===== src/rtl/button_conditioner_pkg.sv =====
// Shared timing constants and repeat-FSM state type for the button conditioner.
package button_conditioner_pkg;

  localparam int unsigned CLK_FREQ_HZ      = 50_000_000;
  localparam int unsigned DEBOUNCE_MS      = 10;
  localparam int unsigned REPEAT_DELAY_MS  = 300;
  localparam int unsigned REPEAT_PERIOD_MS = 100;

  function automatic int unsigned ms_to_cycles(input int unsigned ms);
    return (CLK_FREQ_HZ / 1000) * ms;
  endfunction

  localparam int unsigned DEBOUNCE_CYCLES_DEF = ms_to_cycles(DEBOUNCE_MS);
  localparam int unsigned REPEAT_DELAY_DEF    = ms_to_cycles(REPEAT_DELAY_MS);
  localparam int unsigned REPEAT_PERIOD_DEF   = ms_to_cycles(REPEAT_PERIOD_MS);

  typedef enum logic [1:0] {
    REP_IDLE   = 2'd0,
    REP_DELAY  = 2'd1,
    REP_REPEAT = 2'd2
  } rep_state_e;

endpackage


===== src/rtl/button_channel.sv =====
// One button: synchronizer, counter debounce, press/release pulses and
// optional typematic auto-repeat on the action strobe.
module button_channel
  import button_conditioner_pkg::*;
#(
  parameter int unsigned SYNC_STAGES     = 3,
  parameter int unsigned DEBOUNCE_CYCLES = DEBOUNCE_CYCLES_DEF,
  parameter int unsigned REPEAT_DELAY    = REPEAT_DELAY_DEF,
  parameter int unsigned REPEAT_PERIOD   = REPEAT_PERIOD_DEF,
  parameter bit          REPEAT_EN       = 1'b1
) (
  input  logic clk,
  input  logic reset,
  input  logic btn_i,
  output logic level_o,
  output logic press_o,
  output logic release_o,
  output logic action_o
);

  localparam int unsigned DB_W    = $clog2(DEBOUNCE_CYCLES + 1);
  localparam int unsigned REP_MAX = (REPEAT_DELAY > REPEAT_PERIOD) ? REPEAT_DELAY : REPEAT_PERIOD;
  localparam int unsigned REP_W   = $clog2(REP_MAX + 1);

  logic [SYNC_STAGES-1:0] sync_q;
  logic                   sync_s;
  logic [DB_W-1:0]        db_cnt_q, db_cnt_d;
  logic                   level_q, level_d;
  logic                   press_q, press_d;
  logic                   release_q, release_d;
  logic                   action_q;
  logic [REP_W-1:0]       rep_cnt_q;
  rep_state_e             state_q;

  assign sync_s = sync_q[SYNC_STAGES-1];

  // Level flips only after the synchronized input has disagreed for the full window.
  always_comb begin
    db_cnt_d  = '0;
    level_d   = level_q;
    press_d   = 1'b0;
    release_d = 1'b0;
    if (sync_s != level_q) begin
      if (db_cnt_q == DB_W'(DEBOUNCE_CYCLES - 1)) begin
        level_d   = sync_s;
        press_d   = sync_s;
        release_d = ~sync_s;
      end else begin
        db_cnt_d = db_cnt_q + DB_W'(1);
      end
    end
  end

  always_ff @(posedge clk) begin
    if (reset) begin
      sync_q    <= '0;
      db_cnt_q  <= '0;
      level_q   <= 1'b0;
      press_q   <= 1'b0;
      release_q <= 1'b0;
    end else begin
      sync_q    <= {sync_q[SYNC_STAGES-2:0], btn_i};
      db_cnt_q  <= db_cnt_d;
      level_q   <= level_d;
      press_q   <= press_d;
      release_q <= release_d;
    end
  end

  // Repeat FSM reacts to the same-edge press/release so action aligns with press.
  always_ff @(posedge clk) begin
    if (reset) begin
      state_q   <= REP_IDLE;
      rep_cnt_q <= '0;
      action_q  <= 1'b0;
    end else begin
      action_q <= 1'b0;
      case (state_q)
        REP_IDLE: begin
          if (press_d) begin
            action_q <= 1'b1;
            if (REPEAT_EN) begin
              state_q   <= REP_DELAY;
              rep_cnt_q <= REP_W'(REPEAT_DELAY - 1);
            end
          end
        end
        REP_DELAY, REP_REPEAT: begin
          if (release_d) begin
            state_q   <= REP_IDLE;
            rep_cnt_q <= '0;
          end else if (rep_cnt_q == '0) begin
            action_q  <= 1'b1;
            state_q   <= REP_REPEAT;
            rep_cnt_q <= REP_W'(REPEAT_PERIOD - 1);
          end else begin
            rep_cnt_q <= rep_cnt_q - REP_W'(1);
          end
        end
        default: begin
          state_q   <= REP_IDLE;
          rep_cnt_q <= '0;
        end
      endcase
    end
  end

  assign level_o   = level_q;
  assign press_o   = press_q;
  assign release_o = release_q;
  assign action_o  = action_q;

endmodule


===== src/rtl/button_conditioner.sv =====
// Multi-channel push-button conditioner: one independent button_channel per input.
module button_conditioner
  import button_conditioner_pkg::*;
#(
  parameter int unsigned         CHANNELS        = 4,
  parameter int unsigned         SYNC_STAGES     = 3,
  parameter int unsigned         DEBOUNCE_CYCLES = DEBOUNCE_CYCLES_DEF,
  parameter int unsigned         REPEAT_DELAY    = REPEAT_DELAY_DEF,
  parameter int unsigned         REPEAT_PERIOD   = REPEAT_PERIOD_DEF,
  parameter logic [CHANNELS-1:0] REPEAT_MASK     = CHANNELS'(4'b0011)
) (
  input  logic                clk,
  input  logic                reset,
  input  logic [CHANNELS-1:0] btn_i,
  output logic [CHANNELS-1:0] level_o,
  output logic [CHANNELS-1:0] press_o,
  output logic [CHANNELS-1:0] release_o,
  output logic [CHANNELS-1:0] action_o
);

  for (genvar i = 0; i < CHANNELS; i++) begin : g_ch
    button_channel #(
      .SYNC_STAGES    (SYNC_STAGES),
      .DEBOUNCE_CYCLES(DEBOUNCE_CYCLES),
      .REPEAT_DELAY   (REPEAT_DELAY),
      .REPEAT_PERIOD  (REPEAT_PERIOD),
      .REPEAT_EN      (REPEAT_MASK[i])
    ) u_ch (
      .clk      (clk),
      .reset    (reset),
      .btn_i    (btn_i[i]),
      .level_o  (level_o[i]),
      .press_o  (press_o[i]),
      .release_o(release_o[i]),
      .action_o (action_o[i])
    );
  end

endmodule


===== config.mk =====
export PLATFORM = asap7
export DESIGN_NAME = button_conditioner
export DESIGN_NICKNAME = d
export VERILOG_FILES = /design/src/rtl/button_conditioner_pkg.sv /design/src/rtl/button_channel.sv /design/src/rtl/button_conditioner.sv
export SDC_FILE = /design/constraint.sdc
export NUM_CORES = 1
export LEC_CHECK = 0
export ABC_CLOCK_PERIOD_IN_PS = 390
export BUFFER_PORTS_ARGS = -buffer_cell BUFx2_ASAP7_75t_R
export CAP_MARGIN = 5
export CORE_ASPECT_RATIO = 1.5
export CORE_UTILIZATION = 55
export CORNER = TC
export DETAILED_ROUTE_END_ITERATION = 12
export PLACE_DENSITY = 0.77
export SETUP_SLACK_MARGIN = 2.0
export SLEW_MARGIN = 10
export SYNTH_ARGS = -nofsm -noshare
export SYNTH_HDL_FRONTEND = slang
export SYNTH_HIERARCHICAL = 1
export SYNTH_MINIMUM_KEEP_SIZE = 0
export SYNTH_SLANG_ARGS = --single-unit

===== constraint.sdc =====
# times in ps, capacitances in fF
create_clock -name clk -period 390 [get_ports clk]
set_clock_uncertainty 20 [all_clocks]
set_input_delay 117 -clock clk [delete_from_list [all_inputs] [get_ports clk]]
set_output_delay 117 -clock clk [all_outputs]
set_load 10 [all_outputs]

==> results.md, run 1 <==
- Fill count: 1,365
- Final setup vio count: 0
- GRT overflow: 0
- # diodes: 0
- Clk pin slew, worst setup/hold paths: 16 ps
- IO Pins: 22
- GP Congestion: 0.5528
- Routing usage on M3: 19.79%
- Part of the Yosys area used for sequential elements: 41.49%
- Via Count: 9,471
- Largest net degree at the start of global routing: 21
- TritonCTS Buffers: 24
- Max incr delay on CP: 70 ps
- Synth Instances: 1,076
- Final Non-Filler Cells: 1,285
- Area contributors post-synth: DFFHQNx1 41%, AND3x1 7.0%, NAND2x1 4.8%
- Residual DRC: 0
- Vias per inst: 7.370
- Worst reg2reg setup slack: 20 ps
- Worst-Margin Slew: 154.4 ps
- Setup WS post-layout: 20.43 ps
- Crit. End Element: flop
- Req. time, crit path: 451 ps
- DP HPWL: 1.675 mm
- P per Cell Area: 7535 nW/µm²
- Die X: 15.25 µm
- CTS sink count: 206
- VDD IR-drop max: 0.002477 V
- RSZ-0062 raised after global routing: false
- GR peak layer: M3
- Leakage: 166.3 nW
- CTS max path bufs: 3
- Worst Setup EP: g_ch[0].u_ch/db_cnt_q[17]
- Hold_buf cts: 0
- Htree depth: 1
- Share of cells above drive strength 1: 28.88%
- M2 Use GR: 17.24%
- Reg2reg start: g_ch[0].u_ch/db_cnt_q[0]
- Area growth syn-to-layout: 8.831%
- Reg-to-Reg End: g_ch[0].u_ch/db_cnt_q[17]
- Routing usage on M4: 1.637%
- Most frequent cells in the layout: 206 x DFFHQNx1, 116 x AND3x1, 80 x NAND2x1, 76 x INVx1, 69 x AND2x2
- Core area: 259.7 µm²
- Status: completed
- Share of the synthesized area in the top cell type: 41.49%
- Fmax achieved: 2.706 GHz
- Synth area leader: DFFHQNx1
- Crit start category: flop
- Path depth of the worst reg2reg path: 7
- Final hold slack: 19.32 ps
- WL/cell: 1.816 µm
- Synth Register Bits: 206
- Number of setup buffers added after CTS: 0
- Final hold violations: 0
- Post-cts sizing count: 0
- Leading cell type in the layout, fill and taps excluded: DFFHQNx1
- Dpl ws: 18.06 ps
- Final Slew Violations: 0
- Crit path buffers/inverters: 1
- Critical Path Start: g_ch[0].u_ch/db_cnt_q[0]
- Power, Total: 1.187 mW
- Clock Latency Late Sink: 97 ps
- Clock Root Buffer: BUFx4
- Crit-path max FO: 6
- Synth Cell Area: 144.8 µm²
- Final nets: 1,129
- Starting Density: 55.75%
- DRT Pass-1 Iters: 4
- Port Buf Inserts: 21
- Total number of yosys warnings: 36
- Max-slew headroom at the worst pin: 51.74%
- Worst path depth: 7
- Slowest cell on crit path: DFFHQNx1
- Die area: 333.5 µm²
- FP Rows: 73
- Setup TNS: 0 ps
- Largest delay share family, worst path: simple AND/OR/NAND/NOR gates
- CP cell instances: OR5x1, OR5x1, OR4x1, BUFx3, OR4x1, NAND2x1, AND3x1
- First-pass GRT wire length: 3.935 mm
- Worst Hold Class: primary input to flop
- Drt total wl: 2.334 mm
- ANT nets after route: 0
- Crit path kind: flop to flop
- Die Y: 21.87 µm
- Max-Cap Viols: 0
- Vias in the first global route: 9,073
- GRT Util Overall: 8.459%
- Fin crit period: 369.6 ps
- Unique masters post-synth: 38
- Period utilisation layout: 94.76%
- CTS tree: built
- Placed Instances: 1,243
- Drt initial violations: 191
- Synth Area per Inst: 0.1346 µm²
- Syn_nets: 1,082
- Critical path arrival: 431 ps
-- final cells by class --
cell class / instances / area [µm²] / area share, %
Tap cell: 146 / 4.257 / 2.702
Sequential cell: 206 / 60.07 / 38.12
Inverter: 76 / 3.324 / 2.110
Timing Repair Buffer: 56 / 4.651 / 2.952
Clock buffer: 42 / 6.634 / 4.210
Multi-Input combinational cell: 759 / 78.64 / 49.91
-- kinds of logic (layout without fill, tap and decap cells) --
family | count (synthesis) | count (layout) | synth area share, %
compound gates | 192 | 192 | 14.67
xor+xnor | 66 | 66 | 7.310
simple gates | 501 | 501 | 32.33
flops | 206 | 206 | 41.49
buf+inv | 111 | 174 | 4.199
-- report_power, final --
group / internal [mW] / total, mW / leakage, nW / switching, mW
Combinational: 0.00620 / 0.0184 / 112 / 0.0121
Sequential: 0.629 / 0.630 / 45.1 / 0.00114
Clock: 0.321 / 0.539 / 8.95 / 0.219
-- synthesized netlist by cell type --
library cell and number:
OR5x2 1, OR4x2 1, DFFHQNx1 206, BUFx6f 2, AOI21x1 34, AND4x1 39, NAND3x1 7, NOR3x1 1
AO21x2 3, BUFx3 4, OR3x1 52, OA31x2 1, OR2x2 24, BUFx2 29, XOR2x2 28, OA22x2 3
INVx1 76, AO222x2 1, AO221x1 6, AND2x2 69, AOI211x1 1, XNOR2x2 38, NAND2x1 80, OA211x2 15
AO32x1 19, AND2x4 4, OR4x1 21, NOR2x1 43, AND5x1 27, OAI21x1 24, AND3x2 2, OAI22x1 2
AO22x1 1, AO31x2 1, OA21x2 40, AND3x1 116, OR5x1 14, AO21x1 41
-- flip-flops by register name, indices dropped and copies added (netlist names) --
signal,cells
g_ch.u_ch/state_q,6
g_ch.u_ch/press_o,4
g_ch.u_ch/sync_q,12
g_ch.u_ch/release_o,4
g_ch.u_ch/db_cnt_q,76
g_ch.u_ch/level_o,4
g_ch.u_ch/action_o,4
g_ch.u_ch/rep_cnt_q,96
-- routing by layer --
| metal | wire, µm | share of wire (%) | up-vias |
|---|---|---|---|
| M3 | 1304 | 56 | 332 |
| M2 | 853 | 37 | 5176 |
| M1 | - | - | 3920 |
| M6 | 0 | 0 | 0 |
| M5 | 43 | 1.8 | 0 |
| M7 | 0 | 0 | - |
| M4 | 133 | 5.7 | 43 |
-- through the flow --
| step | utilization (%) | area [µm²] |
|---|---|---|
| floorplan | - | 144.8 |
| global placement | 58.12 | 150.9 |
| detailed placement | 58.12 | 150.9 |
| CTS | 60.68 | 157.6 |
| global route | 60.68 | 157.6 |
| finish | 60.68 | 157.6 |
-- worst min path at each step --
stage                                       from                endpoint  slack [ps]  cells after the start
after global routing                    btn_i[2]  g_ch[2].u_ch/sync_q[0]          12                      2
final                                   btn_i[2]  g_ch[2].u_ch/sync_q[0]          19                      2
after detailed placement  g_ch[2].u_ch/sync_q[0]  g_ch[2].u_ch/sync_q[1]          29                      1
after global placement    g_ch[2].u_ch/sync_q[0]  g_ch[2].u_ch/sync_q[1]          29                      1
after CTS                               btn_i[2]  g_ch[2].u_ch/sync_q[0]          15                      2
after floorplan           g_ch[3].u_ch/sync_q[0]  g_ch[3].u_ch/sync_q[1]          28                      1
-- worst reg2reg max path, delay by kind of cell (launching register included) --
family	cells	stage delay, ps
buffers and inverters	1	24
DFF	1	70
and+or+nand+nor	6	242
Power figures use the tool's default switching activity.
==> run 2: changes to the inputs <==
- REMOVE_ABC_BUFFERS: not set -> 1
==> run 2 against run 1 <==
Wire length up 0.30%; die area stayed put; global-route usage hardly changed; maximum frequency rose by 0.23%; via count down 0.21%; first-iteration DRC count rose by 9.9%; worst setup slack improved by 0.84 ps; sequential share of layout area is 0.085 points higher; critical path type is now flop to output port; critical endpoint is now level_o[3].
==> results.md, run 2 (synthesis results as in run 1) <==
- Status: completed
- Crit path kind: flop to output port
- Final hold slack: 18.17 ps (-1.156 ps)
- Worst-Margin Slew: 126.3 ps (-28.14 ps)
- Path depth of the worst reg2reg path: 6 (-1)
- Port Buf Inserts: 21 (unchanged)
- CTS max path bufs: 3 (unchanged)
- # diodes: 0 (unchanged)
- Fin area: 157.2 µm² (-0.22%)
- Clk pin slew, worst setup/hold paths: 17 ps (about the same)
- Final setup vio count: 0 (unchanged)
- Clock Latency Late Sink: 96 ps (about the same)
- Drt total wl: 2.341 mm (+0.30%)
- Fmax achieved: 2.712 GHz (+0.23%)
- Vias in the first global route: 9,162 (+0.98%)
- Crit-path max FO: 5 (-1)
- GRT Util Overall: 8.496% (+0.037 points)
- WL M4: 111 µm (-17%)
- Htree depth: 1 (unchanged)
- Reg2reg start: g_ch[0].u_ch/db_cnt_q[0]
- Multi-input gate area: 78.64 µm² (unchanged)
- Via Count: 9,451 (-0.21%)
- P per Cell Area: 7305 nW/µm² (-3.0%)
- Largest register by flop count: g_ch.u_ch/rep_cnt_q
- Top sig layer: M5
- Most frequent cells in the layout: 206 x DFFHQNx1, 116 x AND3x1, 80 x NAND2x1, 76 x INVx1, 69 x AND2x2
- Critical Path Start: g_ch[3].u_ch/level_o
- Die Y: 21.87 µm (unchanged)
- IO Pins: 22 (unchanged)
- Fin crit period: 368.7 ps (-0.8445 ps)
- Hold_buf cts: 0 (unchanged)
- Worst Setup EP: level_o[3]
- Share of cells above drive strength 1: 28.95% (+0.062 points)
- RSZ-0062 raised after global routing: false
- TritonCTS Buffers: 24 (unchanged)
- Max-Cap Viols: 0 (unchanged)
- CTS tree: built
- Worst Hold Class: primary input to flop
- Die X: 15.25 µm (unchanged)
- Fill count: 1,391 (+1.9%)
- Largest registers: g_ch.u_ch/rep_cnt_q x96, g_ch.u_ch/db_cnt_q x76, g_ch.u_ch/sync_q x12
- Placed Instances: 1,244 (+0.080%)
- Largest net degree at the start of global routing: 20 (-4.8%)
- Post-DP Area: 151.0 µm² (about the same)
- Final Non-Filler Cells: 1,286 (+0.078%)
- Post-cts sizing count: 0 (unchanged)
- M2 wire length: 855 µm (+0.23%)
- DRT Pass-1 Iters: 4 (unchanged)
- First-pass GRT wire length: 3.947 mm (+0.30%)
- Max reg flops: 96 (unchanged)
- Period utilisation layout: 94.54% (-0.22 points)
- CTS sink count: 206 (unchanged)
- Req. time, crit path: 253 ps (-198 ps)
- Area growth syn-to-layout: 8.589%
- Final nets: 1,130 (+0.089%)
- GRT overflow: 0 (unchanged)
- Starting Density: 55.75% (unchanged)
- Reg-to-Reg End: g_ch[0].u_ch/db_cnt_q[18]
- Final hold violations: 0 (unchanged)
- Crit. End Element: output port
- Final Slew Violations: 0 (unchanged)
- Critical path arrival: 232 ps (-199 ps)
- Number of setup buffers added after CTS: 0 (unchanged)
- Residual DRC: 0 (unchanged)
- Leakage: 165.3 nW (-0.57%)
- Core area: 259.7 µm² (unchanged)
- Drt initial violations: 210 (+9.9%)
- FF/Latch Area: 60.07 µm² (unchanged)
- FP Rows: 73 (unchanged)
- GP Congestion: 0.5591 (+1.1%)
- Leading cell type in the layout, fill and taps excluded: DFFHQNx1
- WL/cell: 1.820 µm (+0.22%)
- DP HPWL: 1.657 mm (-1.0%)
- Crit start category: flop
- Max-slew headroom at the worst pin: 60.53% (+8.8 points)
- VDD IR-drop max: 0.002026 V (-18%)
- M3 WL: 1.329 mm (+1.9%)
- ANT nets after route: 0 (unchanged)
- Clock Root Buffer: BUFx4
- Vias per inst: 7.349 (-0.29%)
- Die area: 333.5 µm² (unchanged)
- Worst reg2reg setup slack: 28 ps (+8 ps)
==> run 2: changes by cell type in the layout (fill, tap and decap cells not counted) <==
cell and change:
BUFx10 -2, BUFx24 -1, BUFx3 +2, BUFx6f -1
BUFx2 +2, CKINVDCx5p33 +1
==> run 2: worst min path at each step <==
stage | from | end | depth (start not counted)
final | btn_i[1] | g_ch[1].u_ch/sync_q[0] | 2
after global routing | btn_i[1] | g_ch[1].u_ch/sync_q[0] | 2
after CTS | btn_i[1] | g_ch[1].u_ch/sync_q[0] | 2
after detailed placement | g_ch[3].u_ch/sync_q[1] | g_ch[3].u_ch/sync_q[2] | 1
after global placement | g_ch[3].u_ch/sync_q[0] | g_ch[3].u_ch/sync_q[1] | 1
after floorplan | g_ch[0].u_ch/sync_q[0] | g_ch[0].u_ch/sync_q[1] | 1
==> run 2: cell type report <==
cell class | count | share of cell area [%]
clock inverter | 1 | 0.2040
inverter | 76 | 2.114
timing repair buffer | 57 | 2.977
multi-input combinational | 759 | 50.02
clock buffer | 41 | 3.774
sequential | 206 | 38.20
tap | 146 | 2.708
==> run 2: metal layers <==
layer	track usage [%]	vias up
M4	1.542	41
M2	16.97	5194
M5	1.824	0
M3	20.25	294
M6	0	0
M1	-	3922
M7	0	-
==> run 2: power by group <==
| group | total (mW) | internal, mW | switching (mW) |
|---|---|---|---|
| combinational | 0.0184 | 0.00604 | 0.0122 |
| sequential | 0.630 | 0.628 | 0.00110 |
| clock | 0.501 | 0.281 | 0.220 |
==> run 2: through the flow <==
step | total power [mW] | utilization, % | setup slack [ps] | TNS (ps)
2_1_floorplan | 0.6607 | - | -0.4031 | -0.8062
3_3_place_gp | 0.6688 | 58.14 | 28.82 | 0
3_5_place_dp | 0.6688 | 58.14 | 26.77 | 0
4_1_cts | 1.156 | 60.54 | 19.93 | 0
5_1_grt | 1.177 | 60.54 | 11.25 | 0
6_report | 1.149 | 60.54 | 21.28 | 0
==> run 2: worst max-delay path, stage by stage, from the launching register on <==
cell	delay, ps
DFFHQNx1	69
INVx1	23
BUFx2	42
==> run 3: changes to the inputs <==
- ABC_CLOCK_PERIOD_IN_PS: 390 -> 410
- PLACE_DENSITY: 0.77 -> 0.75
- clock period: 390 -> 410 ps (I/O delays scaled with it)
==> run 3 against run 2 <==
Clock-buffer cell count grew 1; global-route usage shrank 0.24 points; cell count shrank 1.2%; non-clock buffer count shrank 16; sequential power shrank 4.9%; clock power shrank 9.4%; critical path depth grew 4; total power shrank 6.8%; hold slack gained 7.3 ps; via count shrank 1.5%; critical endpoint is now g_ch[0].u_ch/db_cnt_q[18]; largest cell class unchanged; largest power group unchanged.
==> results.md, run 3 (synthesis results as in run 1) <==
- CTS tree: built
- WL/cell: 1.800 µm (-1.1%)
- P per Cell Area: 6890 nW/µm² (-5.7%)
- FP Rows: 73 (unchanged)
- FF/Latch Area: 60.07 µm² (unchanged)
- Fill count: 1,424 (+2.4%)
- DP HPWL: 1.600 mm (-3.5%)
- Status: completed
- Crit path kind: flop to flop
- Hold_sp: btn_i[3]
- Multi-input gate area: 78.64 µm² (unchanged)
- GP Congestion: 0.5455 (-2.4%)
- Critical path arrival: 453 ps (+221 ps)
- Final hold violations: 0 (unchanged)
- Post-DP Area: 149.6 µm² (-0.89%)
- Fin area: 155.4 µm² (-1.2%)
- Req. time, crit path: 473 ps (+220 ps)
- Starting Density: 55.75% (unchanged)
- IO Pins: 22 (unchanged)
- GRT overflow: 0 (unchanged)
- Hold_buf cts: 0 (unchanged)
- GRT Util Overall: 8.256% (-0.24 points)
- VDD IR-drop max: 0.002023 V (-0.15%)
- Die area: 333.5 µm² (unchanged)
- CTS max path bufs: 3 (unchanged)
- Clock Latency Late Sink: 96 ps (about the same)
- First-pass GRT wire length: 3.841 mm (-2.7%)
- Port Buf Inserts: 21 (unchanged)
- Fmax achieved: 2.568 GHz
- Crit-path max FO: 6 (+1)
- Drt total wl: 2.286 mm (-2.3%)
- Critical Path Start: g_ch[0].u_ch/db_cnt_q[1]
- Drt initial violations: 180 (-14%)
- Final nets: 1,114 (-1.4%)
- ANT nets after route: 0 (unchanged)
- Largest net degree at the start of global routing: 25 (+25%)
- Worst Hold Class: primary input to flop
- Max-Cap Viols: 0 (unchanged)
- Max-slew headroom at the worst pin: 51.94% (-8.6 points)
- Residual DRC: 0 (unchanged)
- Vias per inst: 7.331 (-0.25%)
- Fin crit period: 389.5 ps
- Leading cell type in the layout, fill and taps excluded: DFFHQNx1
- Via Count: 9,310 (-1.5%)
- RSZ-0062 raised after global routing: false
- Die X: 15.25 µm (unchanged)
- Most frequent cells in the layout: 206 x DFFHQNx1, 116 x AND3x1, 80 x NAND2x1, 76 x INVx1, 69 x AND2x2
- CTS sink count: 206 (unchanged)
- Clk pin slew, worst setup/hold paths: 16 ps (about the same)
- Setup TNS: 0 ps (unchanged)
- Area growth syn-to-layout: 7.310%
- Leakage: 161.7 nW (-2.2%)
- Share of cells above drive strength 1: 27.94% (-1.0 points)
- Vias in the first global route: 8,911 (-2.7%)
- Post-cts sizing count: 0 (unchanged)
- Reg2reg start: g_ch[0].u_ch/db_cnt_q[1]
- Core area: 259.7 µm² (unchanged)
- Clock Root Buffer: BUFx4
- Largest register by flop count: g_ch.u_ch/rep_cnt_q
- TritonCTS Buffers: 24 (unchanged)
- Number of setup buffers added after CTS: 0 (unchanged)
- Crit start category: flop
- Crit. End Element: flop
- Period utilisation layout: 94.99%
- Die Y: 21.87 µm (unchanged)
- # diodes: 0 (unchanged)
- DRT Pass-1 Iters: 4 (unchanged)
- Max reg flops: 96 (unchanged)
- Worst-Margin Slew: 153.8 ps (+27.49 ps)
- Largest registers: g_ch.u_ch/rep_cnt_q x96, g_ch.u_ch/db_cnt_q x76, g_ch.u_ch/sync_q x12
- Htree depth: 1 (unchanged)
- Final Slew Violations: 0 (unchanged)
- Final setup vio count: 0 (unchanged)
## run 3: cell count changes in the layout (fill, tap and decap cells not counted)
cell          before  now
BUFx10             3    0
BUFx2             29   30
BUFx3             36   19
BUFx4f             5    8
BUFx6f             0    1
CKINVDCx5p33       1    0
## run 3: final timing paths
kind | endpoint | slack [ps] | cells after the start
setup / recovery | g_ch[0].u_ch/db_cnt_q[18] | 21 | 6
hold / removal | g_ch[3].u_ch/sync_q[0] | 25 | 2
setup reg to reg | g_ch[0].u_ch/db_cnt_q[18] | 21 | 6
hold reg to reg | g_ch[1].u_ch/sync_q[1] | 26 | 1
## run 3: report_power, final
part           total [mW]  leakage, nW  internal (mW)  switching (mW)
logic              0.0172          109        0.00561          0.0115
clock network       0.454         7.32          0.250           0.204
registers           0.599         45.1          0.598         0.00115
## run 3: per-layer routing
layer | wire length, µm | vias up | global-route usage (%)
M7 | 0 | - | 0
M6 | 0 | 0 | 0
M5 | 50 | 0 | 1.945
M4 | 113 | 49 | 1.458
M3 | 1251 | 301 | 19.13
M2 | 870 | 5070 | 17.05
M1 | - | 3890 | -
## run 3: per-stage QoR
step / power, mW / setup WS, ps / util (%) / instances / hold WS [ps]
floorplan: 0.6284 / 19.60 / - / 1041 / 27.69
global placement: 0.6361 / 24.08 / 57.62 / 1228 / 28.97
detailed placement: 0.6362 / 22.48 / 57.62 / 1228 / 29.08
CTS: 1.078 / 22.28 / 59.83 / 1270 / 21.48
global route: 1.097 / 11.41 / 59.83 / 1270 / 18.00
finish: 1.071 / 20.54 / 59.83 / 1270 / 25.46
## run 3: layout make-up
cell class / instances / share of cell area, %
clock buffers: 42 / 3.697
inverters: 76 / 2.139
multi-input cells: 759 / 50.61
flip-flops and latches: 206 / 38.66
well taps: 146 / 2.740
repair buffers: 41 / 2.149
## run 3: worst max-delay path, cell delays in order, from the launching register on
cell,delay [ps]
DFFHQNx1,67
OR5x1,53
OR5x1,64
OR4x1,59
OR5x1,57
XOR2x2,38
AND2x4,18
